--- src/rtl/muldiv_unit.sv ---
// muldiv_unit: iterative RV32M-style multiply/divide unit.
//
// One shift-add (multiply) or restoring shift-subtract (divide) step per
// cycle on operand magnitudes, followed by a single sign-fix cycle. Divide
// by zero and signed overflow bypass the datapath and complete directly.
//
// Ports:
//   clk           rising-edge clock
//   rst_n         asynchronous active-low reset
//   flush         synchronous abort of any in-flight operation
//   in_valid      request valid
//   in_ready      unit can accept a request (high only in IDLE)
//   md_op_select  funct3: MUL, MULH, MULHSU, MULHU, DIV, DIVU, REM, REMU
//   opd1          rs1 (multiplicand / dividend)
//   opd2          rs2 (multiplier / divisor)
//   out_valid     result available
//   out_ready     consumer takes the result
//   md_result     result word, defined only while out_valid is high
//   busy          high in every state except IDLE
module muldiv_unit #(
    parameter int unsigned OPERAND_LENGTH = 32,
    parameter int unsigned CNT_WIDTH      = $clog2(OPERAND_LENGTH) + 1
) (
    input  logic                      clk,
    input  logic                      rst_n,
    input  logic                      flush,
    input  logic                      in_valid,
    output logic                      in_ready,
    input  logic [2:0]                md_op_select,
    input  logic [OPERAND_LENGTH-1:0] opd1,
    input  logic [OPERAND_LENGTH-1:0] opd2,
    output logic                      out_valid,
    input  logic                      out_ready,
    output logic [OPERAND_LENGTH-1:0] md_result,
    output logic                      busy
);

    localparam int unsigned W = OPERAND_LENGTH;
    localparam logic [CNT_WIDTH-1:0] CNT_LAST = CNT_WIDTH'(OPERAND_LENGTH - 1);
    localparam logic [W-1:0]         MOST_NEG = {1'b1, {(W-1){1'b0}}};

    typedef enum logic [1:0] {IDLE, CALC, FIX, DONE} state_e;

    typedef enum logic [2:0] {
        OP_MUL    = 3'b000,
        OP_MULH   = 3'b001,
        OP_MULHSU = 3'b010,
        OP_MULHU  = 3'b011,
        OP_DIV    = 3'b100,
        OP_DIVU   = 3'b101,
        OP_REM    = 3'b110,
        OP_REMU   = 3'b111
    } op_e;

    state_e               state_q;
    op_e                  op_q;
    logic [CNT_WIDTH-1:0] cnt_q;
    logic [W-1:0]         b_q;        // multiplicand (mul) or divisor (div) magnitude
    logic [2*W-1:0]       acc_q;      // {hi, lo}: product, or {remainder, quotient}
    logic                 neg_res_q;  // negate product / quotient
    logic                 neg_rem_q;  // negate remainder (dividend was negative)
    logic                 in_ready_q;
    logic                 out_valid_q;
    logic                 busy_q;
    logic [W-1:0]         md_result_q;

    // ---------------- request decode ----------------
    op_e          op_in;
    logic         sgn1, sgn2;
    logic [W-1:0] mag1, mag2;
    logic         div_zero, div_ovf;
    logic [W-1:0] special_d;

    always_comb begin
        op_in     = op_e'(md_op_select);
        sgn1      = opd1[W-1] & (op_in inside {OP_MULH, OP_MULHSU, OP_DIV, OP_REM});
        sgn2      = opd2[W-1] & (op_in inside {OP_MULH, OP_DIV, OP_REM});
        mag1      = sgn1 ? -opd1 : opd1;
        mag2      = sgn2 ? -opd2 : opd2;
        div_zero  = md_op_select[2] && (opd2 == '0);
        div_ovf   = (op_in inside {OP_DIV, OP_REM}) && (opd1 == MOST_NEG) && (opd2 == '1);
        special_d = '0;
        if (div_zero)
            special_d = (op_in inside {OP_REM, OP_REMU}) ? opd1 : '1;
        else if (div_ovf)
            special_d = (op_in == OP_REM) ? '0 : opd1;
    end

    // ---------------- iteration step ----------------
    logic [W:0]     mul_sum;
    logic [W:0]     div_shift;
    logic [W-1:0]   div_diff;
    logic           div_ge;
    logic [2*W-1:0] acc_d;

    always_comb begin
        // multiply: conditionally add multiplicand into the high half, shift right
        mul_sum   = {1'b0, acc_q[2*W-1:W]} + (acc_q[0] ? {1'b0, b_q} : '0);
        // divide: shift next dividend bit into the partial remainder, trial subtract
        div_shift = {acc_q[2*W-1:W], acc_q[W-1]};
        div_ge    = div_shift >= {1'b0, b_q};
        div_diff  = div_shift[W-1:0] - b_q;
        if (op_q[2])
            acc_d = {(div_ge ? div_diff : div_shift[W-1:0]), acc_q[W-2:0], div_ge};
        else
            acc_d = {mul_sum, acc_q[W-1:1]};
    end

    // ---------------- sign fix and word select ----------------
    logic [2*W-1:0] prod_s;
    logic [W-1:0]   quo_s, rem_s, result_d;

    always_comb begin
        prod_s = neg_res_q ? -acc_q : acc_q;
        quo_s  = neg_res_q ? -acc_q[W-1:0] : acc_q[W-1:0];
        rem_s  = neg_rem_q ? -acc_q[2*W-1:W] : acc_q[2*W-1:W];
        case (op_q)
            OP_MUL:                       result_d = prod_s[W-1:0];
            OP_MULH, OP_MULHSU, OP_MULHU: result_d = prod_s[2*W-1:W];
            OP_DIV, OP_DIVU:              result_d = quo_s;
            default:                      result_d = rem_s;
        endcase
    end

    // ---------------- control FSM ----------------
    always_ff @(posedge clk or negedge rst_n) begin
        if (!rst_n) begin
            state_q     <= IDLE;
            op_q        <= OP_MUL;
            cnt_q       <= '0;
            b_q         <= '0;
            acc_q       <= '0;
            neg_res_q   <= 1'b0;
            neg_rem_q   <= 1'b0;
            in_ready_q  <= 1'b1;
            out_valid_q <= 1'b0;
            busy_q      <= 1'b0;
            md_result_q <= '0;
        end else if (flush) begin
            state_q     <= IDLE;
            cnt_q       <= '0;
            in_ready_q  <= 1'b1;
            out_valid_q <= 1'b0;
            busy_q      <= 1'b0;
        end else begin
            case (state_q)
                IDLE: begin
                    if (in_valid && in_ready_q) begin
                        op_q       <= op_in;
                        neg_res_q  <= sgn1 ^ sgn2;
                        neg_rem_q  <= sgn1;
                        cnt_q      <= '0;
                        in_ready_q <= 1'b0;
                        busy_q     <= 1'b1;
                        if (md_op_select[2]) begin
                            acc_q <= {{W{1'b0}}, mag1};
                            b_q   <= mag2;
                        end else begin
                            acc_q <= {{W{1'b0}}, mag2};
                            b_q   <= mag1;
                        end
                        if (div_zero || div_ovf) begin
                            md_result_q <= special_d;
                            state_q     <= DONE;
                        end else begin
                            state_q     <= CALC;
                        end
                    end
                end
                CALC: begin
                    acc_q <= acc_d;
                    if (cnt_q == CNT_LAST) begin
                        cnt_q   <= '0;
                        state_q <= FIX;
                    end else begin
                        cnt_q   <= cnt_q + CNT_WIDTH'(1);
                    end
                end
                FIX: begin
                    md_result_q <= result_d;
                    state_q     <= DONE;
                end
                DONE: begin
                    // out_valid rises one cycle after DONE is entered, so a
                    // result is only offered once md_result has settled for a
                    // full cycle; the handshake is keyed on the registered flag.
                    if (out_valid_q && out_ready) begin
                        out_valid_q <= 1'b0;
                        in_ready_q  <= 1'b1;
                        busy_q      <= 1'b0;
                        state_q     <= IDLE;
                    end else begin
                        out_valid_q <= 1'b1;
                    end
                end
                default: state_q <= IDLE;
            endcase
        end
    end

    assign in_ready  = in_ready_q;
    assign out_valid = out_valid_q;
    assign md_result = md_result_q;
    assign busy      = busy_q;

endmodule

--- config.mk ---
export PLATFORM = ihp-sg13g2
export DESIGN_NAME = muldiv_unit
export DESIGN_NICKNAME = d
export VERILOG_FILES = /design/src/rtl/muldiv_unit.sv
export SDC_FILE = /design/constraint.sdc
export NUM_CORES = 1
export LEC_CHECK = 0
export BUFFER_PORTS_ARGS = -buffer_cell sg13g2_buf_4
export CAP_MARGIN = 40
export CORE_ASPECT_RATIO = 0.9
export CORE_MARGIN = 20
export CORE_UTILIZATION = 32
export DETAILED_ROUTE_END_ITERATION = 12
export PLACE_DENSITY_LB_ADDON = 0.3
export SLEW_MARGIN = 20
export SYNTH_ARGS = -nofsm -noshare
export SYNTH_HDL_FRONTEND = slang
export SYNTH_SLANG_ARGS = --single-unit
--- constraint.sdc ---
create_clock -name clk -period 3.4 [get_ports clk]
set_input_delay 0.51 -clock clk [delete_from_list [all_inputs] [get_ports clk]]
set_output_delay 0.51 -clock clk [all_outputs]
set_load 0.05 [all_outputs]
# ---- Word level (Yosys, flattened, before mapping)
# Cells that the tools add are included.
dict set report word_totals {
  ff_bits 144
  inputBits 72
}
dict set report op_classes {
  addsub 8
  order_cmp 1
  n_eq_ne 21
  muxes 41
  bitwise 4
  reduce_logical 26
}
# cell count
set op_table {}
lappend op_table {{$mux 32} 14}
lappend op_table {{$mux 64} 3}
lappend op_table {{$neg 32->32} 4}
lappend op_table {{$pmux 64 s2} 1}
lappend op_table {{$pmux 32 s3} 1}
lappend op_table {{$eq 32x32->1 const B} 2}
lappend op_table {{$neg 64->64} 1}
lappend op_table {{$pmux 32 s2} 1}
lappend op_table {{$add 32x32->33} 1}
lappend op_table {{$ge 33x32->1} 1}
lappend op_table {{$logic_not 32->1} 1}
lappend op_table {{$sub 32x32->32} 1}
lappend op_table {{$mux 6} 3}
lappend op_table {{$eq 3x3->1 const B} 5}
lappend op_table {{$pmux 6 s2} 1}
lappend op_table {{$reduce_and 3->1} 4}
lappend op_table {{$mux 2} 5}
lappend op_table {{$reduce_bool 2->1} 5}
lappend op_table {{$eq 3x2->1 const B} 3}
lappend op_table {{$mux 1} 9}
lappend op_table {{$ne 3x3->1 const B} 3}
lappend op_table {{$reduce_bool 3->1} 3}
lappend op_table {{$pmux 2 s4} 1}
lappend op_table {{$add 6x1->6 const B} 1}
lappend op_table {{18 further kinds} 27}

# ---- Logic depth before layout (Yosys ltp)
# Gate-level depths: netlist of run 1.
dict set report logic_depth {
  ltp_word 9
  ltp_mapped 18
}

# ---- Worst setup path after synthesis of run 1
# Ideal clock, no wire load.
dict set report synth_path {
  path_kind {input port to flip-flop}
  start {input port opd1[1]}
  end {register md_result_q[15], in the netlist md_result[15]}
  setup_ns 0.129
  arrival_time_ns 2.482
  setup_slack_ns 0.789
  stages 17
  path_buffers 6
  cell_sequence {buf_8 > nor4_2 > and4_1 > buf_8 > nand4_1 > buf_4 > nor3_2 > and2_1 > buf_8 > nand4_1 > nor4_2 > nor3_2 > nor4_2 > buf_8 > buf_16 > mux2_1 > o21ai_1}
}
dict set report synth_via {
  elab_chain_len 8
  elab_cells_between_ends 11
}
# element line
set synth_rtl {}
lappend synth_rtl {{start: declaration} 30} ;# input logic [OPERAND_LENGTH-1:0] opd1,
lappend synth_rtl {{$eq 32x32->1 *} 81} ;# div_ovf = (op_in inside {OP_DIV, OP_REM}) && (opd1 == MOST_NEG) && (opd2 == '1);
lappend synth_rtl {{$logic_and 1x1->1 * (2 in a row)} 81}
lappend synth_rtl {{$mux 32} 85} ;# else if (div_ovf)
lappend synth_rtl {{$mux 32} 83} ;# if (div_zero)
lappend synth_rtl {{$mux 32} 162} ;# if (div_zero || div_ovf) begin
lappend synth_rtl {{$mux 32} 148} ;# if (in_valid && in_ready_q) begin
lappend synth_rtl {{$pmux 32 s2} 146} ;# case (state_q)
lappend synth_rtl {{end signal: assignment} 163} ;# md_result_q <= special_d;
lappend synth_rtl {{end signal: assignment} 180} ;# md_result_q <= result_d;
lappend synth_rtl {{end: declaration} 65} ;# logic [W-1:0] md_result_q;
# Mark *: on every way between the ends. The rest lies on a longest branch, timed or not. The select of a mux whose other input is x is not followed.
# A chain may end at the register's enable or synchronous reset.

# ---- Final worst setup path of run 1
dict set report layout_path {
  start {register acc_q[0]}
  end {register md_result_q[6], in the netlist md_result[6]}
}
dict set report layout_via {
  elab_chain_len 4
  elab_cells_between_ends 6
}
# element line
set layout_rtl {}
lappend layout_rtl {{start: declaration} 59} ;# logic [2*W-1:0] acc_q;
lappend layout_rtl {{start signal: assignment} 156} ;# acc_q <= {{W{1'b0}}, mag1};
lappend layout_rtl {{start signal: assignment} 159} ;# acc_q <= {{W{1'b0}}, mag2};
lappend layout_rtl {{$neg 64->64 or $neg 32->32 (tied branches)} {114, 115}}
lappend layout_rtl {{$mux 64 or $mux 32 (tied branches)} {114, 115}}
lappend layout_rtl {{$pmux 32 s3 *} 117} ;# case (op_q)
lappend layout_rtl {{$pmux 32 s2 *} 146}
# Mark *: on every way between the ends. The rest lies on a longest branch, timed or not.

==> results of run 1 <==
[cells in the mapped netlist (all sizes together) (30+ instances only)]
master | number | area [um^2]
buf | 333 | 2880
nand2 | 280 | 2030
mux2 | 75 | 1360
or2 | 36 | 327
nand2b | 53 | 481
nand4 | 30 | 327
nor2b | 44 | 403
xor2 | 50 | 726
o21ai | 304 | 2760
a21oi | 191 | 1750
dfrbpq | 144 | 7050
nand3 | 75 | 680
nor3 | 50 | 497
and2 | 54 | 490
a221oi | 67 | 973
nor4 | 33 | 468
xnor2 | 181 | 2630
a22oi | 74 | 803
nor2 | 174 | 1270
inv | 79 | 430
[through the flow]
stage	cells	utilization [%]	hold WS, ps	cell area (um^2)
final	2501	35.7	278	32200
after floorplan	2406	-	257	29400
after global routing	2501	35.7	290	32200
after detailed placement	2436	33.1	274	29900
after CTS	2501	35.7	280	32200
after global placement	2436	33.1	269	29900
[routing by layer]
layer | wire [um] | part of all wire, % | vias up | global-route usage (%)
Metal4 | 4490 | 5.5 | 15 | 0.401
Metal1 | - | - | 8459 | -
Metal5 | 89 | 0.11 | - | 0
Metal2 | 37300 | 46 | 8155 | 19.4
Metal3 | 39700 | 49 | 737 | 15.9
[where the power goes]
part,switching [uW],internal [uW]
sequential,621,3240
clock,806,2100
combinational,3930,2350
total,5350,7690
[sequential cells by signal (all words and copies together) (netlist names)]
register,count
out_valid,1
busy,1
acc_q,64
cnt_q,6
neg_rem_q,1
b_q,32
neg_res_q,1
md_result,32
in_ready,1
op_q,3
state_q,2
[how the worst max path moves through the flow]
stage / startpoint / end / slack [ps] / cells past startpoint
6_report: acc_q[0]$_DFFE_PN0P_ / md_result[6]$_DFFE_PN0P_ / 450 / 12
2_1_floorplan: opd1[1] / md_result[15]$_DFFE_PN0P_ / 790 / 17
3_5_place_dp: opd1[1] / md_result[14]$_DFFE_PN0P_ / 200 / 15
3_3_place_gp: opd1[1] / md_result[12]$_DFFE_PN0P_ / 310 / 15
5_1_grt: b_q[1]$_DFFE_PN0P_ / acc_q[45]$_DFFE_PN0P_ / 220 / 13
4_1_cts: b_q[1]$_DFFE_PN0P_ / acc_q[58]$_DFFE_PN0P_ / 490 / 13
[logic make-up after synthesis]
group | Yosys count | synth area share (%)
AND/OR/NAND/NOR | 881 | 26.1
XOR/XNOR | 231 | 11.4
buffers and inverters | 412 | 11.3
multiplexers | 75 | 4.63
AO/OA/AOI/OAI | 663 | 22.6
flip-flops | 144 | 24.0
[area by class of cell]
type,instances,area [um^2],area share [%]
inverters,79,430,1.33
multi-input cells,1850,19000,59.0
repair buffers,363,3430,10.6
clock inverters,16,87.1,0.270
flip-flops and latches,144,7050,21.9
clock buffers,49,2220,6.90
==> metrics.csv, run 1 <==
metric;value;unit
ant diodes;0;
final setup TNS;0;ps
final worst slack;450;ps
worst slew pin tran;555;ps
# Taps;0;
DRT iter0 DRCs;1189;
clock sinks;144;
vias in the first global route;16900;
hold path cells;1;
DRC violations left;0;
WHS Endpoint;cnt_q[5]$_DFFE_PN0P_;
core box area;90400;um^2
RSZ-0062 raised after global routing;no;
Post-Route WL;81.6;mm
cell count after synthesis;2406;
Slew HR;77.9;%
most frequent cells in the layout;304 x o21ai_1, 280 x nand2_1, 252 x buf_1;
register area share after synthesis;24.0;%
gr ovfl total;0;
Tmin final;2950;ps
Final period util;86.8;%
NumNets Final;2559;
Die X-Extent;359;um
R2R Path End;md_result[6]$_DFFE_PN0P_;
largest net degree at the start of global routing;17;
CP max-delay cell;or4_1;
Final setup violation count;0;
first-pass GRT wire length;121;mm
critical path class;register to register;
TritonCTS buffer count;49;
Synth Register Bits;144;
Core Rows;75;
dpl ws;195;ps
IO Pins;107;
max incr delay on CP;340;ps
cells resized by post-CTS repair;0;
PD cells;405;nW/um^2
status;complete, but fails checks;
syn avg cell area;12.2;um^2
count of final hold-check violations;0;
startpoint types;register;
CTS Hold Bufs;0;
share of cells above drive strength 1;7.28;%
H-Tree Depth;5;
CTS Buffer Depth;3;
Mapped Nets;2478;
Fillers;5930;
Starting Density;32.5;%
Port Buffer Count;106;
Lkg Pwr;3.80;uW
CP endpoint kind;register;
Synth Warn #;1;
Unique masters post-synth;36;
Critical Path RT;3570;ps
Routed Antenna Nets;0;
Syn-to-layout area delta;9.74;%
total power;13000;uW
Die H;327;um
post-CTS setup repair buffer count;0;
maximum clock rate;0.339;GHz
critical path arrival;3120;ps
CTS tree;done;
clk root buf;buf_16;
crit path max fanout;7;
max-fanout violation count;1;
worst min-delay path startpoint;cnt_q[5]$_DFFE_PN0P_;
DR pass1 iterations;5;
Die Area;118000;um^2
initial antenna violation count;0;
critical path, cell by cell;or4_1, nor4_2, nand2_1, or4_1, nor4_2, nand2_1, buf_1, buf_1, nor2_1, mux2_1, a221oi_1, a21oi_1;
flop-to-flop setup slack;450;ps
total vias in the final route;17400;
failing checks;max-fanout violations;
crit-path leading delay family;simple AND/OR/NAND/NOR gates;
Post-synth top flop;dfrbpq_1;
commonest non-fill, non-tap cell in the layout;o21ai_1;
fin. max-slew vios;0;
wire length per cell;32.6;um
post-synthesis cell area;29400;um^2
Via density;6.94;
Worst Path Buf+Inv;2;
Final Skew;8.61;ps
dpl hpwl;66.9;mm
number of max-cap violations;0;
Worst-path clk slew;20;ps
Worst IR Drop VDD;0.0158;V
Total Routing Usage GR;8.86;%
Worst R2R Start;acc_q[0]$_DFFE_PN0P_;
Hold WC Path Type;register to register;
clock latency on the worst-skew pair;300;ps
gpl congestion;0.526;
Worst Reg-to-Reg Cells;12;
Note: power is estimated with default switching activity, not from simulation.
==> inputs of run 2 (changes only) <==
CORE_MARGIN = 25   (was 20)
clock period = 2.9 ns   (was 3.4 ns; I/O delays follow)
==> run 2 against run 1 <==
The flow still finishes with violations (max-fanout violations). Hold slack about the same. Clock-buffer cell count unchanged. Clock power increased by 18%. Final area increased by 0.79%. Flip-flop and latch count unchanged. Wire length increased by 2.7%. Largest power group unchanged.
==> metrics.csv, run 2 (synthesis gave the netlist of run 1 again) <==
metric;value;unit
Starting Density;32.5;%
dpl hpwl;69.1;mm
wire length per cell;33.1;um
max incr delay on CP;270;ps
PD cells;477;nW/um^2
Worst R2R Start;acc_q[38]$_DFFE_PN0P_;
Final period util;92.3;%
R2R Path End;acc_q[58]$_DFFE_PN0P_;
core box area;90400;um^2
Metal2 global-route usage;20.5;%
GR Layer Usage Metal4;0.629;%
GRT busiest layer;Metal2;
total vias in the final route;17400;
largest net degree at the start of global routing;17;
first-pass GRT wire length;124;mm
Via density;6.89;
Largest register FFs;64;
Slew HR;83.2;%
Hold WC Path Type;register to register;
Die H;337;um
flop-to-flop setup slack;220;ps
CTS tree;done;
critical path class;register to register;
gpl congestion;0.529;
Worst Reg-to-Reg Cells;14;
Core Rows;75;
hold path cells;1;
Metal3 routed WL;38.0;mm
Syn-to-layout area delta;10.6;%
critical path arrival;2860;ps
Lkg Pwr;3.78;uW
crit path max fanout;8;
IO Pins;107;
most frequent cells in the layout;304 x o21ai_1, 280 x nand2_1, 268 x buf_1;
grt Metal3 use;13.9;%
status;complete, but fails checks;
critical path, cell by cell;buf_1, nor2b_1, o21ai_1, a221oi_1, nand2b_1, o21ai_1, a21oi_2, nor3_2, or4_1, a22oi_1, buf_1, nand2_1, a221oi_1, a21o_1;
clock latency on the worst-skew pair;300;ps
H-Tree Depth;5;
Post-Route WL;83.8;mm
CP endpoint kind;register;
Die Area;125000;um^2
TritonCTS buffer count;49;
Die X-Extent;369;um
commonest non-fill, non-tap cell in the layout;o21ai_1;
DRT iter0 DRCs;1543;
Final Skew;7.89;ps
count of final hold-check violations;0;
DR pass1 iterations;6;
vias in the first global route;16900;
Fillers;5976;
Total Routing Usage GR;8.58;%
Worst-path clk slew;20;ps
Worst Setup EP;acc_q[58]$_DFFE_PN0P_;
Worst Path Buf+Inv;2;
crit-path leading delay family;compound AO/OA/AOI/OAI gates;
CP max-delay cell;dfrbpq_1;
WP depth;14;
failing checks;max-fanout violations;
DRC violations left;0;
ant diodes;0;
clock sinks;144;
startpoint types;register;
Tmin final;2680;ps
critical path startpoint;acc_q[38]$_DFFE_PN0P_;
gr ovfl total;0;
Biggest register;acc_q;
NumNets Final;2586;
Critical Path RT;3080;ps
dpl ws;4.09;ps
post-CTS setup repair buffer count;0;
fin. max-slew vios;0;
Worst IR Drop VDD;0.0100;V
Port Buffer Count;106;
max-fanout violation count;1;
CTS Hold Bufs;0;
# Taps;0;
final setup TNS;0;ps
Routed Antenna Nets;0;
cells resized by post-CTS repair;0;
Final setup violation count;0;
maximum clock rate;0.374;GHz
Metal2 Wirelength;40.1;mm
clk root buf;buf_16;
number of max-cap violations;0;
RSZ-0062 raised after global routing;no;
share of cells above drive strength 1;7.63;%
final worst slack;223;ps
worst slew pin tran;421;ps
initial antenna violation count;0;
CTS Buffer Depth;3;
Metal4 Wirelength;5.53;mm
run 2: final cells by class:
class / instances / area (um^2) / share of cell area (%)
clock buffer: 49 / 2220 / 6.84
clock inverter: 16 / 87.1 / 0.268
inverter: 79 / 430 / 1.32
multi-input combinational: 1850 / 19000 / 58.5
sequential: 144 / 7050 / 21.7
timing repair buffer: 390 / 3680 / 11.3
run 2: worst min-delay path by stage:
stage / from / endpoint / slack, ps
after CTS: cnt_q[5]$_DFFE_PN0P_ / cnt_q[5]$_DFFE_PN0P_ / 280
after detailed placement: cnt_q[5]$_DFFE_PN0P_ / cnt_q[5]$_DFFE_PN0P_ / 270
after floorplan: cnt_q[5]$_DFFE_PN0P_ / cnt_q[5]$_DFFE_PN0P_ / 260
after global routing: cnt_q[5]$_DFFE_PN0P_ / cnt_q[5]$_DFFE_PN0P_ / 290
after global placement: cnt_q[5]$_DFFE_PN0P_ / cnt_q[5]$_DFFE_PN0P_ / 270
final: cnt_q[5]$_DFFE_PN0P_ / cnt_q[5]$_DFFE_PN0P_ / 280
run 2: layer usage:
layer	part of all wire, %	vias up
Metal5	0.13	-
Metal4	6.6	19
Metal2	48	8148
Metal1	-	8513
Metal3	45	744
run 2: through the flow:
stage | util [%] | power [uW] | cell area (um^2) | instances | hold WS, ps
4_1_cts | 35.9 | 15400 | 32500 | 2528 | 277
3_5_place_dp | 33.4 | 11900 | 30200 | 2463 | 271
5_1_grt | 35.9 | 16400 | 32500 | 2528 | 293
3_3_place_gp | 33.4 | 11800 | 30200 | 2463 | 267
2_1_floorplan | - | 9900 | 29400 | 2406 | 257
6_report | 35.9 | 15500 | 32500 | 2528 | 278
run 2: power by group:
| part | total, uW | switching, uW | internal (uW) |
|---|---|---|---|
| Sequential | 4590 | 796 | 3800 |
| Combinational | 7470 | 4650 | 2830 |
| Clock | 3420 | 951 | 2460 |
==> inputs of run 3 (changes only) <==
MAX_ROUTING_LAYER = Metal4   (was unset)
==> run 3 against run 2 <==
The run still ends with max-fanout violations unresolved. Sequential power about the same. First-iteration DRC count down 4.4%. Sequential share of layout area about the same. Critical path type is now input port to register. Clock power about the same. Hold slack about the same. Register-to-register slack better by 50 ps. Via count up 0.20%.
==> metrics.csv, run 3 (synthesis gave the netlist of run 1 again) <==
metric;value;unit
status;complete, but fails checks;
failing checks;max-fanout violations;
Lkg Pwr;3.78;uW
crit path max fanout;8;
clk root buf;buf_16;
Core Rows;75;
critical path arrival;2810;ps
count of final hold-check violations;0;
Crit path top cell by count;nor4_2;
Worst-path clk slew;20;ps
Critical Path RT;3070;ps
PD cells;477;nW/um^2
vias in the first global route;17100;
RSZ-0062 raised after global routing;no;
DRT iter0 DRCs;1475;
clock sinks;144;
Metal2 Wirelength;41.0;mm
startpoint types;input port;
Fillers;5978;
Via density;6.90;
dpl hpwl;69.1;mm
Metal3 routed WL;38.1;mm
gr ovfl total;0;
ant diodes;0;
CP endpoint kind;register;
Die Area;125000;um^2
crit-path leading delay family;simple AND/OR/NAND/NOR gates;
share of cells above drive strength 1;7.67;%
fin. max-slew vios;0;
Biggest register;acc_q;
Die X-Extent;369;um
worst slew pin tran;425;ps
Final period util;91.1;%
Final setup violation count;0;
Port Buffer Count;106;
Clock power frac;22.0;%
Worst IR Drop VDD;0.0101;V
H-Tree Depth;5;
wire length per cell;33.2;um
NumNets Final;2587;
# Taps;0;
Syn-to-layout area delta;10.7;%
Final Skew;6.17;ps
internal power;9090;uW
most frequent cells in the layout;304 x o21ai_1, 280 x nand2_1, 268 x buf_1;
Metal4 Wirelength;4.77;mm
cells resized by post-CTS repair;0;
Post-Route WL;83.9;mm
Starting Density;32.5;%
combinational share of power;48.3;%
CTS Hold Bufs;0;
DR pass1 iterations;5;
CTS Buffer Depth;3;
Inst Count DP;2463;
initial antenna violation count;0;
Largest register FFs;64;
switching share of total power;41.3;%
IO Pins;107;
Routed Antenna Nets;0;
max incr delay on CP;280;ps
Sequential Power Share;29.6;%
total power;15500;uW
DRC violations left;0;
TritonCTS buffer count;49;
Tmin final;2640;ps
number of max-cap violations;0;
switching pwr;6400;uW
CP max-delay cell;nand4_1;
dpl ws;4.09;ps
max-fanout violation count;1;
CTS tree;done;
Die H;337;um
Slew HR;83.0;%
Post-Layout Cell Count;2529;
final worst slack;259;ps
largest net degree at the start of global routing;17;
Hold WC Path Type;register to register;
maximum clock rate;0.379;GHz
core box area;90400;um^2
total vias in the final route;17500;
clock latency on the worst-skew pair;300;ps
critical path, cell by cell;buf_4, nor4_2, and4_1, nand4_1, nor3_2, and2_1, nand4_1, nor4_2, nor3_2, nor4_2, buf_8, buf_1, buf_1, nor2_1, a21oi_1;
final setup TNS;0;ps
Total Routing Usage GR;11.9;%
commonest non-fill, non-tap cell in the layout;o21ai_1;
post-CTS setup repair buffer count;0;
Worst Path Buf+Inv;4;
gpl congestion;0.656;
first-pass GRT wire length;124;mm
critical path class;input port to register;
==> run 3: changes by cell type in the layout (fill, tap and decap cells not counted) <==
cell	before	now
buf_4	108	109
==> run 3: path summary, 6_finish.rpt <==
path	start	cells past startpoint	endpoint	slack [ps]
setup / recovery	opd1[0]	15	md_result[10]$_DFFE_PN0P_	260
hold / removal	cnt_q[5]$_DFFE_PN0P_	1	cnt_q[5]$_DFFE_PN0P_	280
setup reg to reg	acc_q[0]$_DFFE_PN0P_	15	acc_q[50]$_DFFE_PN0P_	270
hold reg to reg	cnt_q[5]$_DFFE_PN0P_	1	cnt_q[5]$_DFFE_PN0P_	280
max in group asynchronous	rst_n	4	acc_q[5]$_DFFE_PN0P_	1730
min in group asynchronous	rst_n	1	acc_q[18]$_DFFE_PN0P_	370
==> run 3: through the flow <==
step	hold WS, ps	utilization (%)	cell area [um^2]
after global routing	293	36.0	32500
final	278	36.0	32500
after global placement	267	33.4	30200
after CTS	277	35.9	32500
after floorplan	257	-	29400
after detailed placement	271	33.4	30200
==> run 3: power by group through the flow <==
stage               Combinational (uW)  Clock (uW)  Sequential [uW]
finish                            7490        3410             4590
global route                      8180        3530             4700
floorplan                         5670           0             4230
detailed placement                7330           0             4610
CTS                               7380        3430             4590
global placement                  7250           0             4600
==> run 3: cell type report <==
cell class / instances / area (um^2) / area share, %
Clock inverter: 16 / 87.1 / 0.268
Sequential cell: 144 / 7050 / 21.7
Clock buffer: 49 / 2220 / 6.84
Multi-Input combinational cell: 1850 / 19000 / 58.5
Inverter: 79 / 430 / 1.32
Timing Repair Buffer: 391 / 3700 / 11.4
==> run 3: worst reg2reg max path, stage delays in order (launching register included) <==
cell	delay [ps]
dfrbpq_1	310
buf_2	190
buf_1	190
nand2_1	100
xor2_1	140
nor4_1	190
nand4_1	150
nand4_1	110
buf_8	100
nand3_1	90
a21oi_1	210
nand2_1	130
a21oi_1	140
or3_1	120
a21o_1	130
nand4_1	170
==> run 3: routing by layer <==
metal	part of all wire (%)	vias to the layer above	track usage (%)
Metal3	45	718	13.9
Metal4	5.7	0	0.451
Metal5	0	-	-
Metal1	-	8520	-
Metal2	49	8220	20.7
